The PDK used here is ASAP7 with modified .lib files: the timing, capacitance and power values were changed, while the .lef, .gds and wire RC files are unchanged. All results below are for the modified .lib, and differ from what the original PDK gives.

**src/rtl/color_judge_pkg.sv**
```systemverilog
// Shared constants, FSM state type and RGB565 -> RGB888 expansion for the colour class judge.
package color_judge_pkg;

  localparam int CH_W  = 8;
  localparam int R_OFS = 16;
  localparam int G_OFS = 8;
  localparam int B_OFS = 0;

  localparam int R565_HI = 15;
  localparam int R565_LO = 11;
  localparam int G565_HI = 10;
  localparam int G565_LO = 5;
  localparam int B565_HI = 4;
  localparam int B565_LO = 0;

  typedef enum logic [1:0] {IDLE, COUNT, DRAIN, DECIDE} state_e;

  // MSBs are replicated into the new LSBs so full-scale 5/6-bit values map to 255.
  function automatic logic [3*CH_W-1:0] rgb565_to_888(input logic [15:0] p);
    logic [4:0] r;
    logic [5:0] g;
    logic [4:0] b;
    r = p[R565_HI:R565_LO];
    g = p[G565_HI:G565_LO];
    b = p[B565_HI:B565_LO];
    return {r, r[4:2], g, g[5:4], b, b[4:2]};
  endfunction

endpackage

```
**src/rtl/color_class_judge_if.sv**
```systemverilog
// Pixel stream in, per-frame decision out, for the colour class judge.
interface color_class_judge_if #(
  parameter int N_CLASS = 2,
  parameter int CLS_W   = 3
);
  // pix_valid qualifies pix_rgb for one cycle; there is no backpressure, every
  // qualified pixel is taken while a frame is open. frame_start/frame_end and
  // result_valid are single-cycle pulses; result_* hold until the next result_valid.
  logic               pix_valid;
  logic [15:0]        pix_rgb;
  logic               frame_start;
  logic               frame_end;
  logic               result_valid;
  logic [N_CLASS-1:0] result_onehot;
  logic [CLS_W-1:0]   result_idx;
  logic               result_none;

  modport master (
    output pix_valid, pix_rgb, frame_start, frame_end,
    input  result_valid, result_onehot, result_idx, result_none
  );

  modport slave (
    input  pix_valid, pix_rgb, frame_start, frame_end,
    output result_valid, result_onehot, result_idx, result_none
  );
endinterface

```
**src/rtl/color_range_cmp.sv**
```systemverilog
// One expanded pixel against one class's inclusive RGB box; lo > hi on a channel never matches.
module color_range_cmp
  import color_judge_pkg::*;
(
  input  logic [3*CH_W-1:0] rgb,
  input  logic [3*CH_W-1:0] lo,
  input  logic [3*CH_W-1:0] hi,
  output logic              hit
);

  function automatic logic in_box(input logic [CH_W-1:0] v,
                                  input logic [CH_W-1:0] l,
                                  input logic [CH_W-1:0] h);
    return (v >= l) && (v <= h);
  endfunction

  assign hit = in_box(rgb[R_OFS +: CH_W], lo[R_OFS +: CH_W], hi[R_OFS +: CH_W]) &&
               in_box(rgb[G_OFS +: CH_W], lo[G_OFS +: CH_W], hi[G_OFS +: CH_W]) &&
               in_box(rgb[B_OFS +: CH_W], lo[B_OFS +: CH_W], hi[B_OFS +: CH_W]);

endmodule

```
**src/rtl/color_class_judge.sv**
```systemverilog
// Per-frame colour classifier: counts per-class box matches and reports the lowest-index qualifying class.
// Define COLOR_JUDGE_HYST_EN to publish a decision only after HYST_FRAMES identical raw decisions.
module color_class_judge
  import color_judge_pkg::*;
#(
  parameter int N_CLASS     = 2,
  parameter int CNT_W       = 20,
  parameter int CLS_W       = 3,
  parameter int HYST_FRAMES = 3
) (
  input  logic                      clk,
  input  logic                      rst_n,
  color_class_judge_if.slave        bus,
  input  logic [3*CH_W*N_CLASS-1:0] cfg_lo,
  input  logic [3*CH_W*N_CLASS-1:0] cfg_hi,
  input  logic [CNT_W-1:0]          cfg_min_cnt,
  output logic [N_CLASS-1:0]        class_hit,
  output logic                      busy,
  output state_e                    dbg_state
);

  localparam logic [CNT_W-1:0] CNT_MAX = '1;

  if (N_CLASS < 1 || N_CLASS > 8 || (1 << CLS_W) < N_CLASS || HYST_FRAMES < 1) begin : g_bad_param
    $error("color_class_judge: inconsistent N_CLASS/CLS_W/HYST_FRAMES");
  end

  state_e                    state_q, state_d;
  logic                      drain_q;
  logic                      start_acc;
  logic                      pix_acc;
  logic                      commit;
  logic [3*CH_W*N_CLASS-1:0] sh_lo, sh_hi, use_lo, use_hi;
  logic [CNT_W-1:0]          sh_min;
  logic [CNT_W-1:0]          cnt_q [N_CLASS];
  logic [3*CH_W-1:0]         pix888;
  logic [N_CLASS-1:0]        hit_d;
  logic                      raw_none;
  logic [CLS_W-1:0]          raw_idx;
  logic [N_CLASS-1:0]        raw_onehot;
  logic                      res_valid_q, res_none_q;
  logic [CLS_W-1:0]          res_idx_q;
  logic [N_CLASS-1:0]        res_onehot_q;

  always_ff @(posedge clk or negedge rst_n) begin
    if (!rst_n) state_q <= IDLE;
    else        state_q <= state_d;
  end

  // frame_start outside IDLE/COUNT is ignored: the previous frame's decision is still in flight.
  always_comb begin
    state_d   = state_q;
    start_acc = 1'b0;
    case (state_q)
      IDLE: begin
        if (bus.frame_start) begin
          start_acc = 1'b1;
          state_d   = COUNT;
        end
      end
      COUNT: begin
        if (bus.frame_start)    start_acc = 1'b1;
        else if (bus.frame_end) state_d   = DRAIN;
      end
      DRAIN:   if (drain_q) state_d = DECIDE;
      DECIDE:  state_d = IDLE;
      default: state_d = IDLE;
    endcase
  end

  assign busy      = (state_q == COUNT);
  assign dbg_state = state_q;

  // Two DRAIN cycles let the last pixel pass the hit and counter stages.
  always_ff @(posedge clk or negedge rst_n) begin
    if (!rst_n) drain_q <= 1'b0;
    else        drain_q <= (state_q == DRAIN) ? ~drain_q : 1'b0;
  end

  always_ff @(posedge clk or negedge rst_n) begin
    if (!rst_n) begin
      sh_lo  <= '0;
      sh_hi  <= '0;
      sh_min <= '0;
    end else if (start_acc) begin
      sh_lo  <= cfg_lo;
      sh_hi  <= cfg_hi;
      sh_min <= cfg_min_cnt;
    end
  end

  // A pixel arriving with frame_start belongs to the new frame, so it sees the new bounds.
  assign use_lo  = start_acc ? cfg_lo : sh_lo;
  assign use_hi  = start_acc ? cfg_hi : sh_hi;
  assign pix888  = rgb565_to_888(bus.pix_rgb);
  assign pix_acc = bus.pix_valid && (start_acc || (state_q == COUNT));

  for (genvar k = 0; k < N_CLASS; k++) begin : g_cmp
    color_range_cmp u_cmp (
      .rgb (pix888),
      .lo  (use_lo[k*3*CH_W +: 3*CH_W]),
      .hi  (use_hi[k*3*CH_W +: 3*CH_W]),
      .hit (hit_d[k])
    );
  end

  always_ff @(posedge clk or negedge rst_n) begin
    if (!rst_n) class_hit <= '0;
    else        class_hit <= pix_acc ? hit_d : '0;
  end

  // Clearing on frame_start also drops an old-frame hit still in the pipe.
  always_ff @(posedge clk or negedge rst_n) begin
    if (!rst_n) begin
      for (int k = 0; k < N_CLASS; k++) cnt_q[k] <= '0;
    end else begin
      for (int k = 0; k < N_CLASS; k++) begin
        if (start_acc)                               cnt_q[k] <= '0;
        else if (class_hit[k] && cnt_q[k] != CNT_MAX) cnt_q[k] <= cnt_q[k] + 1'b1;
      end
    end
  end

  always_comb begin
    raw_none   = 1'b1;
    raw_idx    = '0;
    raw_onehot = '0;
    for (int k = N_CLASS - 1; k >= 0; k--) begin
      if (cnt_q[k] >= sh_min) begin
        raw_none   = 1'b0;
        raw_idx    = CLS_W'(k);
        raw_onehot = '0;
        raw_onehot[k] = 1'b1;
      end
    end
  end

`ifdef COLOR_JUDGE_HYST_EN
  localparam int AG_W = $clog2(HYST_FRAMES + 1);

  logic [AG_W-1:0]  agree_q, agree_d;
  logic             prev_none_q;
  logic [CLS_W-1:0] prev_idx_q;
  logic             same_raw;

  // agree_q == 0 means no decision seen since reset.
  assign same_raw = (agree_q != '0) && (raw_none == prev_none_q) && (raw_idx == prev_idx_q);

  always_comb begin
    agree_d = AG_W'(1);
    if (same_raw) agree_d = (agree_q == AG_W'(HYST_FRAMES)) ? agree_q : agree_q + 1'b1;
  end

  always_ff @(posedge clk or negedge rst_n) begin
    if (!rst_n) begin
      agree_q     <= '0;
      prev_none_q <= 1'b1;
      prev_idx_q  <= '0;
    end else if (state_q == DECIDE) begin
      agree_q     <= agree_d;
      prev_none_q <= raw_none;
      prev_idx_q  <= raw_idx;
    end
  end

  assign commit = (state_q == DECIDE) && (agree_d == AG_W'(HYST_FRAMES)) &&
                  ({raw_none, raw_idx} != {res_none_q, res_idx_q});
`else
  assign commit = (state_q == DECIDE);
`endif

  always_ff @(posedge clk or negedge rst_n) begin
    if (!rst_n) begin
      res_valid_q  <= 1'b0;
      res_none_q   <= 1'b1;
      res_idx_q    <= '0;
      res_onehot_q <= '0;
    end else begin
      res_valid_q <= 1'b0;
      if (commit) begin
        res_valid_q  <= 1'b1;
        res_none_q   <= raw_none;
        res_idx_q    <= raw_idx;
        res_onehot_q <= raw_onehot;
      end
    end
  end

  assign bus.result_valid  = res_valid_q;
  assign bus.result_none   = res_none_q;
  assign bus.result_idx    = res_idx_q;
  assign bus.result_onehot = res_onehot_q;

endmodule
```
**src/flat_wrapper.sv**
```systemverilog
// flat-port wrapper written by rule: the top's interface ports become plain ports
module color_class_judge_flat import color_judge_pkg::*;
#(
  parameter int N_CLASS     = 2,
  parameter int CNT_W       = 20,
  parameter int CLS_W       = 3,
  parameter int HYST_FRAMES = 3
)
  (clk, rst_n, cfg_lo, cfg_hi, cfg_min_cnt, class_hit, busy, dbg_state, bus_pix_valid, bus_pix_rgb, bus_frame_start, bus_frame_end, bus_result_valid, bus_result_onehot, bus_result_idx, bus_result_none);
  color_class_judge_if #(.N_CLASS(N_CLASS), .CLS_W(CLS_W)) bus_i ();
  input  logic clk;
  input  logic rst_n;
  input  logic [3*CH_W*N_CLASS-1:0] cfg_lo;
  input  logic [3*CH_W*N_CLASS-1:0] cfg_hi;
  input  logic [CNT_W-1:0] cfg_min_cnt;
  output logic [N_CLASS-1:0] class_hit;
  output logic busy;
  output state_e dbg_state;
  input wire logic [$bits(bus_i.pix_valid)-1:0] bus_pix_valid;
  input wire logic [$bits(bus_i.pix_rgb)-1:0] bus_pix_rgb;
  input wire logic [$bits(bus_i.frame_start)-1:0] bus_frame_start;
  input wire logic [$bits(bus_i.frame_end)-1:0] bus_frame_end;
  output wire logic [$bits(bus_i.result_valid)-1:0] bus_result_valid;
  output wire logic [$bits(bus_i.result_onehot)-1:0] bus_result_onehot;
  output wire logic [$bits(bus_i.result_idx)-1:0] bus_result_idx;
  output wire logic [$bits(bus_i.result_none)-1:0] bus_result_none;
  assign bus_i.pix_valid = bus_pix_valid;
  assign bus_i.pix_rgb = bus_pix_rgb;
  assign bus_i.frame_start = bus_frame_start;
  assign bus_i.frame_end = bus_frame_end;
  assign bus_result_valid = bus_i.result_valid;
  assign bus_result_onehot = bus_i.result_onehot;
  assign bus_result_idx = bus_i.result_idx;
  assign bus_result_none = bus_i.result_none;
  color_class_judge #(.N_CLASS(N_CLASS), .CNT_W(CNT_W), .CLS_W(CLS_W), .HYST_FRAMES(HYST_FRAMES)) u_core (.clk(clk), .rst_n(rst_n), .bus(bus_i), .cfg_lo(cfg_lo), .cfg_hi(cfg_hi), .cfg_min_cnt(cfg_min_cnt), .class_hit(class_hit), .busy(busy), .dbg_state(dbg_state));
endmodule
```
**config.mk**
```make
export PLATFORM = asap7
export DESIGN_NAME = color_class_judge_flat
export DESIGN_NICKNAME = d
export VERILOG_FILES = /design/src/rtl/color_judge_pkg.sv /design/src/rtl/color_class_judge_if.sv /design/src/rtl/color_range_cmp.sv /design/src/rtl/color_class_judge.sv /design/src/flat_wrapper.sv
export SDC_FILE = /design/constraint.sdc
export NUM_CORES = 1
export LEC_CHECK = 0
export ABC_AREA = 1
export BC_NLDM_LIB_FILES = /design/modified/asap7sc7p5t_AO_RVT_FF_nldm_211120.lib /design/modified/asap7sc7p5t_INVBUF_RVT_FF_nldm_220122.lib /design/modified/asap7sc7p5t_OA_RVT_FF_nldm_211120.lib /design/modified/asap7sc7p5t_SIMPLE_RVT_FF_nldm_211120.lib /design/modified/asap7sc7p5t_SEQ_RVT_FF_nldm_220123.lib
export BUFFER_PORTS_ARGS = -buffer_cell BUFx3_ASAP7_75t_R
export CORE_ASPECT_RATIO = 2
export CORE_UTILIZATION = 29
export CORNER = BC
export DETAILED_ROUTE_END_ITERATION = 10
export SLEW_MARGIN = 20
export SYNTH_ARGS = -nofsm -noshare
export SYNTH_HDL_FRONTEND = slang
export SYNTH_SLANG_ARGS = --single-unit
```
**constraint.sdc**
```tcl
# times in ps, capacitances in fF
create_clock -name clk -period 480 [get_ports clk]
set_input_delay 48 -clock clk [delete_from_list [all_inputs] [get_ports clk]]
set_output_delay 48 -clock clk [all_outputs]
set_load 5 [all_outputs]
```
**asap7_excerpts/config.mk**
```make
# Excerpt of asap7/config.mk
# The design's config.mk overrides what is set with ?=.
export DONT_USE_CELLS          = *x1p*_ASAP7* *xp*_ASAP7*
export DONT_USE_CELLS          += SDF* ICG*
export IO_PLACER_H             ?= M4
export IO_PLACER_V             ?= M5
export PLACE_DENSITY ?= 0.60
export MIN_ROUTING_LAYER       ?= M2
export MIN_CLK_ROUTING_LAYER   ?= M4
export MAX_ROUTING_LAYER       ?= M7
```
**asap7_excerpts/tech.lef**
```lef
# Excerpt of asap7/lef/asap7_tech_1x_201209.lef
LAYER M1
  TYPE ROUTING ;
  DIRECTION VERTICAL ;
  PITCH 0.036 ;
  WIDTH 0.018 ;
END M1
LAYER M2
  TYPE ROUTING ;
  DIRECTION HORIZONTAL ;
  WIDTH 0.018 ;
  PITCH 0.045 0.036 ;
END M2
LAYER M3
  TYPE ROUTING ;
  DIRECTION VERTICAL ;
  PITCH 0.036 ;
  WIDTH 0.018 ;
END M3
LAYER M4
  TYPE ROUTING ;
  DIRECTION HORIZONTAL ;
  PITCH 0.048 ;
  WIDTH 0.024 ;
END M4
LAYER M5
  TYPE ROUTING ;
  DIRECTION VERTICAL ;
  PITCH 0.048 ;
  WIDTH 0.024 ;
END M5
LAYER M6
  TYPE ROUTING ;
  DIRECTION HORIZONTAL ;
  PITCH 0.064 ;
  WIDTH 0.032 ;
END M6
LAYER M7
  TYPE ROUTING ;
  DIRECTION VERTICAL ;
  PITCH 0.064 ;
  WIDTH 0.032 ;
  TYPE ROUTING ;
  DIRECTION VERTICAL ;
END M7
# Excerpt of asap7/lef/asap7sc7p5t_28_R_1x_220121a.lef
SITE asap7sc7p5t
  CLASS CORE ;
  SIZE 0.054 BY 0.270 ;
END asap7sc7p5t
```
**asap7_excerpts/setRC.tcl**
```tcl
# Excerpt of asap7/setRC.tcl
# Resistance in kohm and capacitance in fF, per um of wire. Final timing uses extracted values instead.
set_layer_rc -layer M2 -resistance 4.62311E-02 -capacitance 1.84542E-01
set_layer_rc -layer M3 -resistance 3.63251E-02 -capacitance 1.53955E-01
set_layer_rc -layer M4 -resistance 2.03083E-02 -capacitance 1.89434E-01
set_layer_rc -layer M5 -resistance 1.93005E-02 -capacitance 1.71593E-01
set_layer_rc -layer M6 -resistance 1.18619E-02 -capacitance 1.76146E-01
set_layer_rc -layer M7 -resistance 1.25311E-02 -capacitance 1.47030E-01
set_wire_rc -signal -resistance 3.23151E-02 -capacitance 1.73323E-01
set_wire_rc -clock -resistance 5.13971E-02 -capacitance 1.44549E-01
```
**asap7_excerpts/modified/cells.lib**
```liberty
/* modified .lib (not the original values) */
/* An excerpt, not the whole library; the values are the modified ones that the flow read. It holds,
   for a selection of cell families, the type with the most total area after synthesis of run 1. It
   also covers part of the worst setup path after synthesis of run 1. Delay tables are given for
   some arcs of that path, cut to the rows and columns near its slews and loads. The other tables
   are samples, cut to their first index points. All files have the units and conditions of the
   first. Other cells, attributes and tables are omitted. */
/* /design/modified/asap7sc7p5t_AO_RVT_FF_nldm_211120.lib (modified) */
library (asap7sc7p5t_AO_RVT_FF_nldm_211120) {
  delay_model : table_lookup;
  capacitive_load_unit (1,ff);
  leakage_power_unit : "1pW";
  time_unit : "1ps";
  voltage_unit : "1V";
  input_threshold_pct_fall : 50;
  input_threshold_pct_rise : 50;
  nom_voltage : 0.77;
  output_threshold_pct_fall : 50;
  output_threshold_pct_rise : 50;
  slew_lower_threshold_pct_fall : 10;
  slew_lower_threshold_pct_rise : 10;
  slew_upper_threshold_pct_fall : 90;
  slew_upper_threshold_pct_rise : 90;
  lu_table_template (delay_template_7x7_x1) {
    variable_1 : input_net_transition;
    variable_2 : total_output_net_capacitance;
  }
  cell (AOI21x1_ASAP7_75t_R) {
    area : 0.11664;
    leakage_power () {
      value : 127.652;
    }
    pin (Y) {
      direction : output;
      function : "(!A1 * !B) + (!A2 * !B)";
      timing () {
        related_pin : "A1";
        timing_sense : negative_unate;
        timing_type : combinational;
        cell_rise (delay_template_7x7_x1) {
          index_1 ("5, 10, 20");
          index_2 ("0.36, 0.72");
          values ( \
            "9.36998, 10.9969", \
            "10.8461, 12.6547", \
            "12.8657, 14.9482" \
          );
        }
      }
    }
    pin (A1) {
      direction : input;
      capacitance : 1.22739;
    }
    pin (A2) {
      direction : input;
      capacitance : 1.07887;
    }
    pin (B) {
      direction : input;
      capacitance : 1.2292;
    }
  }
}
/* /design/modified/asap7sc7p5t_INVBUF_RVT_FF_nldm_220122.lib (modified) */
library (asap7sc7p5t_INVBUF_RVT_FF_nldm_211120) {
  lu_table_template (delay_template_7x7_x1) {
    variable_1 : input_net_transition;
    variable_2 : total_output_net_capacitance;
  }
  cell (BUFx2_ASAP7_75t_R) {
    area : 0.0729;
    leakage_power () {
      value : 100.895;
    }
    pin (Y) {
      direction : output;
      function : "A";
    }
    pin (A) {
      direction : input;
      capacitance : 0.55396;
    }
  }
  cell (BUFx6f_ASAP7_75t_R) {
    area : 0.1458;
    pin (Y) {
      direction : output;
      function : "A";
      timing () {
        related_pin : "A";
        timing_sense : positive_unate;
        timing_type : combinational;
        cell_rise (delay_template_7x7_x1) {
          index_1 ("10, 20, 40");
          index_2 ("11.52, 23.04");
          values ( \
            "16.8366, 22.0678", \
            "19.327, 24.5899", \
            "22.8135, 28.0746" \
          );
        }
      }
    }
    pin (A) {
      direction : input;
      capacitance : 1.27983;
    }
  }
  cell (INVx1_ASAP7_75t_R) {
    area : 0.04374;
    leakage_power () {
      value : 46.9673;
    }
    pin (Y) {
      direction : output;
      function : "!A";
      timing () {
        related_pin : "A";
        timing_sense : negative_unate;
        timing_type : combinational;
        cell_rise (delay_template_7x7_x1) {
          index_1 ("5, 10, 20");
          index_2 ("0.72, 1.44, 2.88");
          values ( \
            "6.69248, 9.2372, 14.2202", \
            "8.59699, 11.4041, 16.3647", \
            "11.2922, 15.021, 20.8966" \
          );
        }
      }
    }
    pin (A) {
      direction : input;
      capacitance : 0.752088;
    }
  }
}
/* /design/modified/asap7sc7p5t_OA_RVT_FF_nldm_211120.lib (modified) */
library (asap7sc7p5t_OA_RVT_FF_nldm_211120) {
  lu_table_template (delay_template_7x7_x1) {
    variable_1 : input_net_transition;
    variable_2 : total_output_net_capacitance;
  }
  power_lut_template (power_template_7x7_x1) {
    variable_1 : input_transition_time;
    variable_2 : total_output_net_capacitance;
  }
  cell (OAI21x1_ASAP7_75t_R) {
    area : 0.11664;
    leakage_power () {
      value : 99.8163;
    }
    pin (Y) {
      direction : output;
      function : "(!A1 * !A2) + (!B)";
      timing () {
        related_pin : "A2";
        timing_sense : negative_unate;
        timing_type : combinational;
        cell_fall (delay_template_7x7_x1) {
          index_1 ("20, 40, 80, 160");
          index_2 ("2.88, 5.76");
          values ( \
            "17.7769, 25.7476", \
            "21.5177, 30.3598", \
            "26.5428, 37.329", \
            "32.8408, 46.8205" \
          );
        }
      }
      internal_power () {
        related_pin : "B";
        when : "(!A1 * A2)";
        rise_power (power_template_7x7_x1) {
          index_1 ("5, 10");
          index_2 ("0.72, 1.44, 2.88");
          values ( \
            "0.587314, 0.59867, 0.614465", \
            "0.573708, 0.580561, 0.59504" \
          );
        }
      }
    }
    pin (A1) {
      direction : input;
      capacitance : 1.36313;
    }
    pin (A2) {
      direction : input;
      capacitance : 1.18681;
    }
    pin (B) {
      direction : input;
      capacitance : 1.51678;
    }
  }
}
/* /design/modified/asap7sc7p5t_SIMPLE_RVT_FF_nldm_211120.lib (modified) */
library (asap7sc7p5t_SIMPLE_RVT_FF_nldm_250407) {
  lu_table_template (delay_template_7x7) {
    variable_1 : input_net_transition;
    variable_2 : total_output_net_capacitance;
  }
  power_lut_template (power_template_7x7) {
    variable_1 : input_transition_time;
    variable_2 : total_output_net_capacitance;
  }
  cell (AND2x2_ASAP7_75t_R) {
    area : 0.08748;
    cell_leakage_power : 93.2173;
    leakage_power () {
      value : 93.2173;
    }
    pin (Y) {
      direction : output;
      function : "(A * B)";
      timing () {
        related_pin : "A";
        timing_sense : positive_unate;
        timing_type : combinational;
        cell_rise (delay_template_7x7) {
          index_1 ("5, 10, 20");
          index_2 ("1.44, 2.88");
          values ( \
            "23.0159, 26.9569", \
            "24.5521, 28.4894", \
            "27.2938, 31.2519" \
          );
        }
      }
    }
    pin (A) {
      direction : input;
      capacitance : 0.667322;
    }
    pin (B) {
      direction : input;
      capacitance : 0.680873;
    }
  }
  cell (MAJx2_ASAP7_75t_R) {
    area : 0.13122;
    cell_leakage_power : 232.994;
    leakage_power () {
      value : 232.994;
    }
    pin (Y) {
      direction : output;
      function : "(A * B) + (A * C) + (B * C)";
      timing () {
        related_pin : "A";
        timing_sense : positive_unate;
        timing_type : combinational;
        cell_rise (delay_template_7x7) {
          index_1 ("5, 10");
          index_2 ("1.44, 2.88, 5.76");
          values ( \
            "17.918, 20.6902, 25.4325", \
            "19.4753, 22.2432, 26.974" \
          );
        }
      }
    }
    pin (A) {
      direction : input;
      capacitance : 0.646887;
    }
    pin (B) {
      direction : input;
      capacitance : 1.22569;
    }
    pin (C) {
      direction : input;
      capacitance : 1.05552;
    }
  }
  cell (NAND2x1_ASAP7_75t_R) {
    area : 0.08748;
    cell_leakage_power : 124.869;
    leakage_power () {
      value : 124.869;
    }
    pin (Y) {
      direction : output;
      function : "(!A) + (!B)";
    }
    pin (A) {
      direction : input;
      capacitance : 0.884764;
    }
    pin (B) {
      direction : input;
      capacitance : 0.886051;
    }
  }
  cell (NAND2x2_ASAP7_75t_R) {
    area : 0.1458;
    pin (Y) {
      direction : output;
      function : "(!A) + (!B)";
      timing () {
        related_pin : "B";
        timing_sense : negative_unate;
        timing_type : combinational;
        cell_rise (delay_template_7x7) {
          index_1 ("5, 10, 20, 40, 80");
          index_2 ("1.44, 2.88, 5.76");
          values ( \
            "9.57725, 12.7482, 18.774", \
            "11.9637, 15.1633, 21.2178", \
            "15.3572, 19.5768, 26.3012", \
            "20.3408, 25.8255, 34.6519", \
            "27.7938, 35.0294, 46.6185" \
          );
        }
        cell_fall (delay_template_7x7) {
          index_1 ("5, 10, 20");
          index_2 ("1.44, 2.88");
          values ( \
            "7.84575, 10.1786", \
            "9.56855, 12.3635", \
            "11.5724, 15.2628" \
          );
        }
      }
    }
    pin (A) {
      direction : input;
      capacitance : 1.72125;
    }
    pin (B) {
      direction : input;
      capacitance : 1.82184;
    }
  }
  cell (NAND3x2_ASAP7_75t_R) {
    area : 0.2916;
    pin (Y) {
      direction : output;
      function : "(!A) + (!B) + (!C)";
      timing () {
        related_pin : "A";
        timing_sense : negative_unate;
        timing_type : combinational;
        cell_rise (delay_template_7x7) {
          index_1 ("20, 40, 80");
          index_2 ("2.88, 5.76, 11.52, 23.04");
          values ( \
            "21.4231, 28.027, 40.0556, 63.6495", \
            "28.0711, 36.6731, 50.3327, 73.9991", \
            "37.9336, 49.2147, 67.0272, 94.8245" \
          );
        }
      }
    }
    pin (A) {
      direction : input;
      capacitance : 2.3707;
    }
    pin (B) {
      direction : input;
      capacitance : 2.31317;
    }
    pin (C) {
      direction : input;
      capacitance : 2.14619;
    }
  }
  cell (NOR2x1_ASAP7_75t_R) {
    area : 0.08748;
    cell_leakage_power : 76.6077;
    leakage_power () {
      value : 76.6077;
    }
    pin (Y) {
      direction : output;
      function : "(!A * !B)";
      internal_power () {
        related_pin : "B";
        rise_power (power_template_7x7) {
          index_1 ("5, 10");
          index_2 ("0.72, 1.44");
          values ( \
            "0.769266, 0.787043", \
            "0.7495, 0.764243" \
          );
        }
      }
    }
    pin (A) {
      direction : input;
      capacitance : 1.28554;
    }
    pin (B) {
      direction : input;
      capacitance : 1.30294;
    }
  }
  cell (NOR2x2_ASAP7_75t_R) {
    area : 0.1458;
    pin (Y) {
      direction : output;
      function : "(!A * !B)";
      timing () {
        related_pin : "A";
        timing_sense : negative_unate;
        timing_type : combinational;
        cell_fall (delay_template_7x7) {
          index_1 ("10, 20, 40");
          index_2 ("1.44, 2.88, 5.76, 11.52");
          values ( \
            "12.2477, 14.8835, 19.9333, 29.8034", \
            "15.5376, 18.879, 24.4875, 34.431", \
            "19.9774, 24.3723, 31.6494, 43.4864" \
          );
        }
      }
    }
    pin (A) {
      direction : input;
      capacitance : 2.48781;
    }
    pin (B) {
      direction : input;
      capacitance : 2.62736;
    }
  }
  cell (OR2x2_ASAP7_75t_R) {
    area : 0.08748;
    cell_leakage_power : 199.714;
    leakage_power () {
      value : 199.714;
    }
    pin (Y) {
      direction : output;
      function : "(A) + (B)";
      timing () {
        related_pin : "A";
        timing_sense : positive_unate;
        timing_type : combinational;
        cell_rise (delay_template_7x7) {
          index_1 ("5, 10");
          index_2 ("1.44, 2.88");
          values ( \
            "18.8545, 21.9635", \
            "20.9146, 24.0156" \
          );
        }
      }
    }
    pin (A) {
      direction : input;
      capacitance : 0.459295;
    }
    pin (B) {
      direction : input;
      capacitance : 0.457634;
    }
  }
  cell (TIEHIx1_ASAP7_75t_R) {
    area : 0.04374;
    cell_leakage_power : 0.795658;
    leakage_power () {
      value : 0.795658;
    }
    pin (H) {
      direction : output;
      function : "1";
    }
  }
  cell (XOR2x2_ASAP7_75t_R) {
    area : 0.16038;
    cell_leakage_power : 282.319;
    leakage_power () {
      value : 282.319;
    }
    pin (Y) {
      direction : output;
      function : "(A * !B) + (!A * B)";
      timing () {
        related_pin : "A";
        timing_sense : non_unate;
        timing_type : combinational;
        cell_rise (delay_template_7x7) {
          index_1 ("5, 10");
          index_2 ("1.44, 2.88, 5.76");
          values ( \
            "32.1551, 35.7538, 41.8799", \
            "34.1977, 37.8021, 43.927" \
          );
        }
      }
    }
    pin (A) {
      direction : input;
      capacitance : 1.20495;
    }
    pin (B) {
      direction : input;
      capacitance : 1.30891;
    }
  }
}
/* /design/modified/asap7sc7p5t_SEQ_RVT_FF_nldm_220123.lib (modified) */
library (asap7sc7p5t_SEQ_RVT_FF_nldm_220123) {
  lu_table_template (delay_template_7x7) {
    variable_1 : input_net_transition;
    variable_2 : total_output_net_capacitance;
  }
  power_lut_template (passive_power_template_7x1) {
    variable_1 : input_transition_time;
  }
  cell (DFFASRHQNx1_ASAP7_75t_R) {
    area : 0.37908;
    leakage_power () {
      value : 324.141;
    }
    pin (QN) {
      direction : output;
      function : "IQN";
      timing () {
        related_pin : "CLK";
        timing_sense : non_unate;
        timing_type : rising_edge;
        cell_rise (delay_template_7x7) {
          index_1 ("5, 10");
          index_2 ("2.88, 5.76");
          values ( \
            "60.6601, 73.3383", \
            "62.6618, 75.3373" \
          );
        }
      }
    }
    pin (CLK) {
      direction : input;
      capacitance : 0.488057;
      internal_power () {
        when : "(!D * !RESETN * !SETN * !QN)";
        rise_power (passive_power_template_7x1) {
          index_1 ("5, 10");
          values ( \
            "0.27429, 0.270321" \
          );
        }
      }
    }
    pin (D) {
      direction : input;
      capacitance : 0.604726;
    }
    pin (RESETN) {
      direction : input;
      capacitance : 0.778822;
    }
    pin (SETN) {
      direction : input;
      capacitance : 1.12953;
    }
    ff (IQN,IQNN) {
      clear : "!SETN";
      clocked_on : "CLK";
      next_state : "!D";
      preset : "!RESETN";
    }
  }
}
```
Results with the modified .lib:
* The excerpt's cells in the synthesized netlist of run 1 *
cells by type
  cell type         count  area (µm²)
  DFFASRHQNx1       165    62.548
  NOR2x1            300    26.244
  OAI21x1           220    25.661
  NAND2x1           247    21.608
  AOI21x1           108    12.597
  INVx1             226    9.885
  BUFx2             82     5.978
  XOR2x2            30     4.811
  AND2x2            35     3.062
  MAJx2             20     2.624
  NAND2x2           16     2.333
  OR2x2             16     1.400
  BUFx6f            4      0.583
  NAND3x2           2      0.583
  NOR2x2            2      0.292
  TIEHIx1           1      0.044
  other types (21)  234    26.813
  total             1708   207.065

* Cell delays on the worst setup path before layout of run 1 *
Ideal clock, no wire load.

start of the path
  path kind = register -> register
  clock arrival at the launching flip-flop = 0.0 ps

arcs
  cell type    pins     edges       input transition (ps)  load capacitance (fF)  cell delay (ps)
  DFFASRHQNx1  CLK->QN  rise->rise  0.0                    4.76                   66.9
  NOR2x2       B->Y     rise->fall  49.9                   3.78                   25.4
  NAND2x2      B->Y     fall->rise  29.9                   3.52                   24.4
  NOR2x2       A->Y     rise->fall  29.0                   5.75                   27.7
  NAND3x2      A->Y     fall->rise  33.2                   5.98                   34.2
  NOR3x2       A->Y     rise->fall  49.2                   5.83                   33.4
  NAND3x2      A->Y     fall->rise  43.9                   4.01                   32.5
  OAI21x1      A2->Y    rise->fall  41.0                   5.47                   29.6
  NAND2x2      B->Y     fall->rise  52.3                   3.93                   32.2
  BUFx6f       A->Y     rise->rise  37.4                   15.02                  24.0
  NAND2x2      B->Y     rise->fall  18.6                   1.82                   12.2
  NAND2x2      B->Y     fall->rise  17.1                   0.60                   12.1

at the end point
  data arrival time = 354.7 ps
  required time = 459.6 ps
  slack = 104.9 ps

Results with the modified .lib:
==> results of run 1 <==
[how the worst min path moves through the flow]
stage	start	to	slack (ps)
floorplan	rst_n	u_core.bus.result_none$_DFFE_PN1P_	14
global placement	u_core.sh_lo[4]$_DFF_PN0_	u_core.sh_lo[4]$_DFF_PN0_	54
detailed placement	u_core.sh_lo[4]$_DFF_PN0_	u_core.sh_lo[4]$_DFF_PN0_	56
CTS	cfg_min_cnt[14]	u_core.sh_min[14]$_DFFE_PN0P_	0.09
global route	cfg_min_cnt[14]	u_core.sh_min[14]$_DFFE_PN0P_	1
finish	cfg_lo[16]	u_core.sh_lo[16]$_DFF_PN0_	3
[layout make-up]
class	count	share of cell area
well taps	278	0.0339
repair buffers	192	0.0713
clock inverters	8	0.00335
flip-flops and latches	165	0.262
tie cells	167	0.0305
inverters	231	0.0427
multi-input cells	1210	0.529
clock buffers	24	0.0280
[cells by family (layout without fill, tap and decap cells)]
| family | count (synthesis) | count (layout) | share of synthesized area |
|---|---|---|---|
| compound gates | 430 | 430 | 0.236 |
| xor+xnor | 33 | 33 | 0.0256 |
| fa+ha+maj | 20 | 20 | 0.0127 |
| buf+inv | 331 | 455 | 0.0870 |
| flops | 165 | 165 | 0.302 |
| other cells | 2 | 167 | 0.000422 |
| simple gates | 727 | 727 | 0.337 |
[cells in the mapped netlist, types with 5 or more instances]
cell / count / share of area
NOR2x1: 300 / 0.13
AO21x1: 48 / 0.020
MAJx2: 20 / 0.013
AO22x1: 6 / 0.0038
DFFASRHQNx1: 165 / 0.30
NAND3x1: 54 / 0.042
BUFx2: 82 / 0.029
OR2x2: 16 / 0.0068
OR4x1: 7 / 0.0035
AND3x1: 34 / 0.014
OAI21x1: 220 / 0.12
NAND2x2: 16 / 0.011
BUFx3: 12 / 0.0051
OR3x1: 6 / 0.0025
AOI21x1: 108 / 0.061
INVx2: 5 / 0.0014
INVx1: 226 / 0.048
XOR2x2: 30 / 0.023
AND2x2: 35 / 0.015
NAND2x1: 247 / 0.10
OA21x2: 35 / 0.017
[placed cells by master, fill, tap and decap left out, drive strengths merged]
cell type,n
XNOR2,3
OAI21,220
CKINVDC,1
AO22,6
OR4,7
OAI22,4
AOI21,108
AOI22,2
NAND3,56
MAJ,20
OA211,2
AND3,34
OA22,1
NAND2,263
TIEHI,165
AO21,48
DFFASRHQN,165
AND4,1
OR3,6
TIELO,2
AND2,37
AOI211,4
OR2,16
BUF,216
INV,238
NOR3,5
XOR2,30
NOR2,302
OA21,35
[power breakdown]
part	total, mW	internal, mW	leakage, nW	switching, mW
sequential	0.688	0.556	31.9	0.132
clock	0.694	0.451	8.30	0.243
combinational	1.66	0.666	147	0.995
[state kept, by name (all words and copies together) (netlist names)]
register,count
u_core.drain_q,1
u_core.sh_min,20
u_core.class_hit,2
u_core.bus.result_valid,1
u_core.cnt_q,40
u_core.sh_lo,48
u_core.bus.result_none,1
u_core.dbg_state,2
u_core.bus.result_onehot,2
u_core.sh_hi,48
[routing by layer]
layer | vias up | routed length, um | share of wire | global-route usage
M1 | 5770 | - | - | -
M2 | 8424 | 1710 | 0.34 | 0.144
M3 | 522 | 2900 | 0.57 | 0.179
M4 | 85 | 322 | 0.064 | 0.0235
M5 | 0 | 122 | 0.024 | 0.0182
M6 | 0 | 0 | 0 | 0
M7 | - | 0 | 0 | 0
[worst max-delay path, stage by stage (launching register included)]
cell and delay [ps]:
DFFASRHQNx1 73, NOR2x1 31, AND2x4 39, AND2x4 27
NAND3x1 31, NOR2x1 45, NAND2x2 33, OAI21x1 16
BUFx6f 22, INVx2 25, NAND2x2 34, OAI21x1 24
[metrics by stage]
stage / cells / hold WS (ps) / area, um2
floorplan: 1873 / 14.2 / 214
CTS: 2275 / 0.0941 / 239
detailed placement: 2220 / 56.0 / 230
finish: 2275 / 3.17 / 239
global route: 2275 / 1.21 / 239
global placement: 2220 / 54.5 / 230
[timing repair]
action / 4_1_cts / 5_1_grt
hold buffers: 23 / 0
setup buffers: 0 / 0
endpoints found under the hold margin: 23 / 0
==> qor.csv, run 1 <==
metric;value;unit
status;completed;
reg2reg_depth;11;
finalHoldViolCount;0;
root_buffer;BUFx8;
coreArea;707;um2
design.die.area;831;um2
grt_overflow;0;
tns;0;ps
crit_fanout;23;
total_power;3.04;mW
worstSetupPathType;reg2reg;
clk_pin_slew;13;ps
nFillCells;3392;
numCtsBuffers;17;
fmax;2.26;GHz
grt_max_degree;86;
endpoint_kind;flop;
rows;139;
timing.rr.start;u_core.cnt_q[20]$_DFFE_PN0P_;
antenna_left;0;
ir_drop;4.62;mV
place_hpwl;3960;um
grt_pass1_vias;14400;
final_core_util;0.338;
ys_ff_latch;165;
io_buffers;146;
max_slew_margin;0.313;
diodes;0;
setup-violations-final;0;
cp.arrival;481;ps
detail_route.vias_per_cell;6.51;
setup_ws;37.5;ps
rr_endpoint;u_core.cnt_q[21]$_DFFE_PN0P_;
yosysWarnings;1;
wirelength;5060;um
cts_max_path_buffers;2;
syn_area;207;um2
htreeDepth;4;
num_vias;14800;
worstPathRequired;518;ps
tritoncts;built;
post-place-ws;39.8;ps
synth_cell_type_count;37;
initial_utilization;0.293;
fin_crit_sh;0.922;
drive_gt1_frac;0.197;
hold_depth;3;
crit_path_end;u_core.cnt_q[21]$_DFFE_PN0P_;
slew_viol_final;0;
leakagePower;187;nW
clkSinkCount;165;
synthesis.instances;1708;
power_density;12700;nW/um2
fin_crit;443;ps
cts-resized-gates;0;
rsz0062_at_grt;no;
first_iter_violations;189;
hold_class;in2reg;
clkLatencyLatePin;64;ps
routabilityCongestion;0.555;
synthFlopType;DFFASRHQNx1;
dieWidth;20.9;um
grt_usage;0.0760;
nets;2121;
first_pass_iters;4;
yosysSeqAreaShare;0.302;
drc;0;
reg2reg_slack;37;ps
area.growth.synth_to_final;15.5;%
skew;9.32;ps
cp-start-kind;flop;
grt_pass1_wl;7820;um
wl_per_cell;2.22;um
multi_input_area;126;um2
async_reset_ff_frac;1.00;
fp.dieH;39.8;um
max_cap_violations;0;
num_io_pins;149;
worst-slew-pin-transition;220;ps
syn_area_per_cell;0.121;um2
critical_path.startpoint;u_core.cnt_q[20]$_DFFE_PN0P_;
seqCellArea;62.5;um2
No activity file was read; power rests on OpenSTA's default activity.
==> run 2: changes to the inputs <==
--- a/config.mk
+++ b/config.mk
@@ -11,6 +11,7 @@
 export CORE_ASPECT_RATIO = 2
 export CORE_UTILIZATION = 29
 export CORNER = BC
+export CTS_CLUSTER_SIZE = 8
 export DETAILED_ROUTE_END_ITERATION = 10
 export SLEW_MARGIN = 20
 export SYNTH_ARGS = -nofsm -noshare
==> constraint.sdc (replaced) <==
# times in ps, capacitances in fF
create_clock -name clk -period 455 [get_ports clk]
set_input_delay 45.5 -clock clk [delete_from_list [all_inputs] [get_ports clk]]
set_output_delay 45.5 -clock clk [all_outputs]
set_load 5 [all_outputs]
Results with the modified .lib:
==> run 2 against run 1 <==
  * Sequential cell count is the same
  * Combinational power rose by 6%
  * Die area did not move
  * Total power grew 5.9%
  * Critical path depth is 1 lower
  * Worst hold slack better by 2.4 ps
  * Highest routed layer unchanged
==> qor.csv, run 2 (same netlist as run 1, synthesis figures left out) <==
metric;value;unit
max_cap_violations;0;
clk_pin_slew;14;ps
m4_length;327;um
max_slew_margin;0.393;
rr_endpoint;u_core.cnt_q[9]$_DFFE_PN0P_;
rsz0062_at_grt;no;
cp-start-kind;flop;
crit_fanout;9;
wl_m2;1680;um
power_density;13400;nW/um2
design.die.area;831;um2
routabilityCongestion;0.570;
worstPathRequired;493;ps
area.growth.synth_to_final;16.2;%
ir_drop;3.78;mV
cts-resized-gates;0;
final_common_cell;NOR2x1;
drive_gt1_frac;0.205;
hold_class;in2reg;
most-common-layout-cells;300 x NOR2x1, 247 x NAND2x1, 226 x INVx1, 220 x OAI21x1, 168 x BUFx3;
postCtsSetupBuffers;0;
slew_viol_final;0;
top_layer;M5;
antenna_left;0;
grt_max_degree;86;
reg2reg_depth;10;
reg2reg_slack;35;ps
crit_path_end;u_core.cnt_q[9]$_DFFE_PN0P_;
place_hpwl;4110;um
grt_pass1_wl;7880;um
critical_path.startpoint;u_core.cnt_q[0]$_DFFE_PN0P_;
finalHoldViolCount;0;
htreeDepth;4;
fin_crit;420;ps
io_buffers;146;
num_vias;14800;
tritoncts;built;
coreArea;707;um2
cts_max_path_buffers;2;
fin_cells;2295;
detail_route.vias_per_cell;6.46;
root_buffer;BUFx8;
leakagePower;189;nW
cp.arrival;458;ps
diodes;0;
clkLatencyLatePin;62;ps
numCtsBuffers;17;
drc;0;
grt_usage;0.0771;
ctsHoldBuffers;32;
holdWs;5.62;ps
setup-violations-final;0;
endpoint_kind;flop;
status;completed;
grt_overflow;0;
initial_utilization;0.293;
fmax;2.38;GHz
grt_pass1_vias;14400;
first_pass_iters;4;
tns;0;ps
fp.dieH;39.8;um
wl_per_cell;2.24;um
clkSinkCount;165;
skew;7.81;ps
worstSetupPathType;reg2reg;
rows;139;
total_power;3.22;mW
dieWidth;20.9;um
num_io_pins;149;
wl_m3;3010;um
first_iter_violations;183;
worst-slew-pin-transition;194;ps
nets;2141;
fin_crit_sh;0.923;
reg_top3;u_core.sh_hi (48), u_core.sh_lo (48), u_core.cnt_q (40);
wirelength;5140;um
timing.rr.start;u_core.cnt_q[0]$_DFFE_PN0P_;
place_inst;2230;
[run 2: cell type report]
type	count	area, um2
well taps	278	8.11
fillers	3416	467
multi-input cells	1210	126
inverters	231	10.2
clock inverters	7	0.569
flip-flops and latches	165	62.5
clock buffers	25	6.81
tie cells	167	7.30
repair buffers	212	18.7
[run 2: worst max-delay path: stages (launching register included)]
cell	delay, ps
DFFASRHQNx1	81
NOR2x2	34
NAND2x2	28
NOR2x2	30
NAND3x2	37
NOR3x2	36
NAND3x2	34
OAI21x1	21
NAND2x2	48
NAND2x1	21
NAND2x1	19
[run 2: where the power goes]
| group | internal (mW) | leakage (nW) | switching [mW] | total, mW |
|---|---|---|---|---|
| sequential | 0.586 | 31.9 | 0.138 | 0.725 |
| clock | 0.482 | 8.41 | 0.257 | 0.738 |
| combinational | 0.706 | 148 | 1.05 | 1.76 |
[run 2: worst min-delay path by stage]
stage                    start                            endpoint  slack [ps]  depth (start not counted)
2_1_floorplan            rst_n  u_core.bus.result_none$_DFFE_PN1P_          12                          0
3_5_place_dp             rst_n          u_core.sh_hi[39]$_DFF_PN0_          51                          1
3_3_place_gp             rst_n          u_core.sh_hi[39]$_DFF_PN0_          52                          1
6_report            cfg_lo[16]          u_core.sh_lo[16]$_DFF_PN0_           6                          3
5_1_grt             cfg_lo[23]          u_core.sh_lo[23]$_DFF_PN0_           2                          2
4_1_cts        cfg_min_cnt[16]       u_core.sh_min[16]$_DFFE_PN0P_         0.2                          2
[run 2: per-stage QoR]
step | setup slack, ps | instance area [um2] | util
after floorplan | 79.9 | 214 | -
after global placement | 36.3 | 231 | 0.326
after detailed placement | 31.9 | 231 | 0.326
after CTS | 29.9 | 241 | 0.340
after global routing | 16.8 | 241 | 0.340
final | 34.9 | 241 | 0.340
[run 2: routing by layer]
metal | vias up | track usage
M7 | - | 0
M4 | 76 | 0.0188
M3 | 584 | 0.185
M6 | 0 | 0
M2 | 8355 | 0.146
M1 | 5810 | -
M5 | 0 | 0.0197
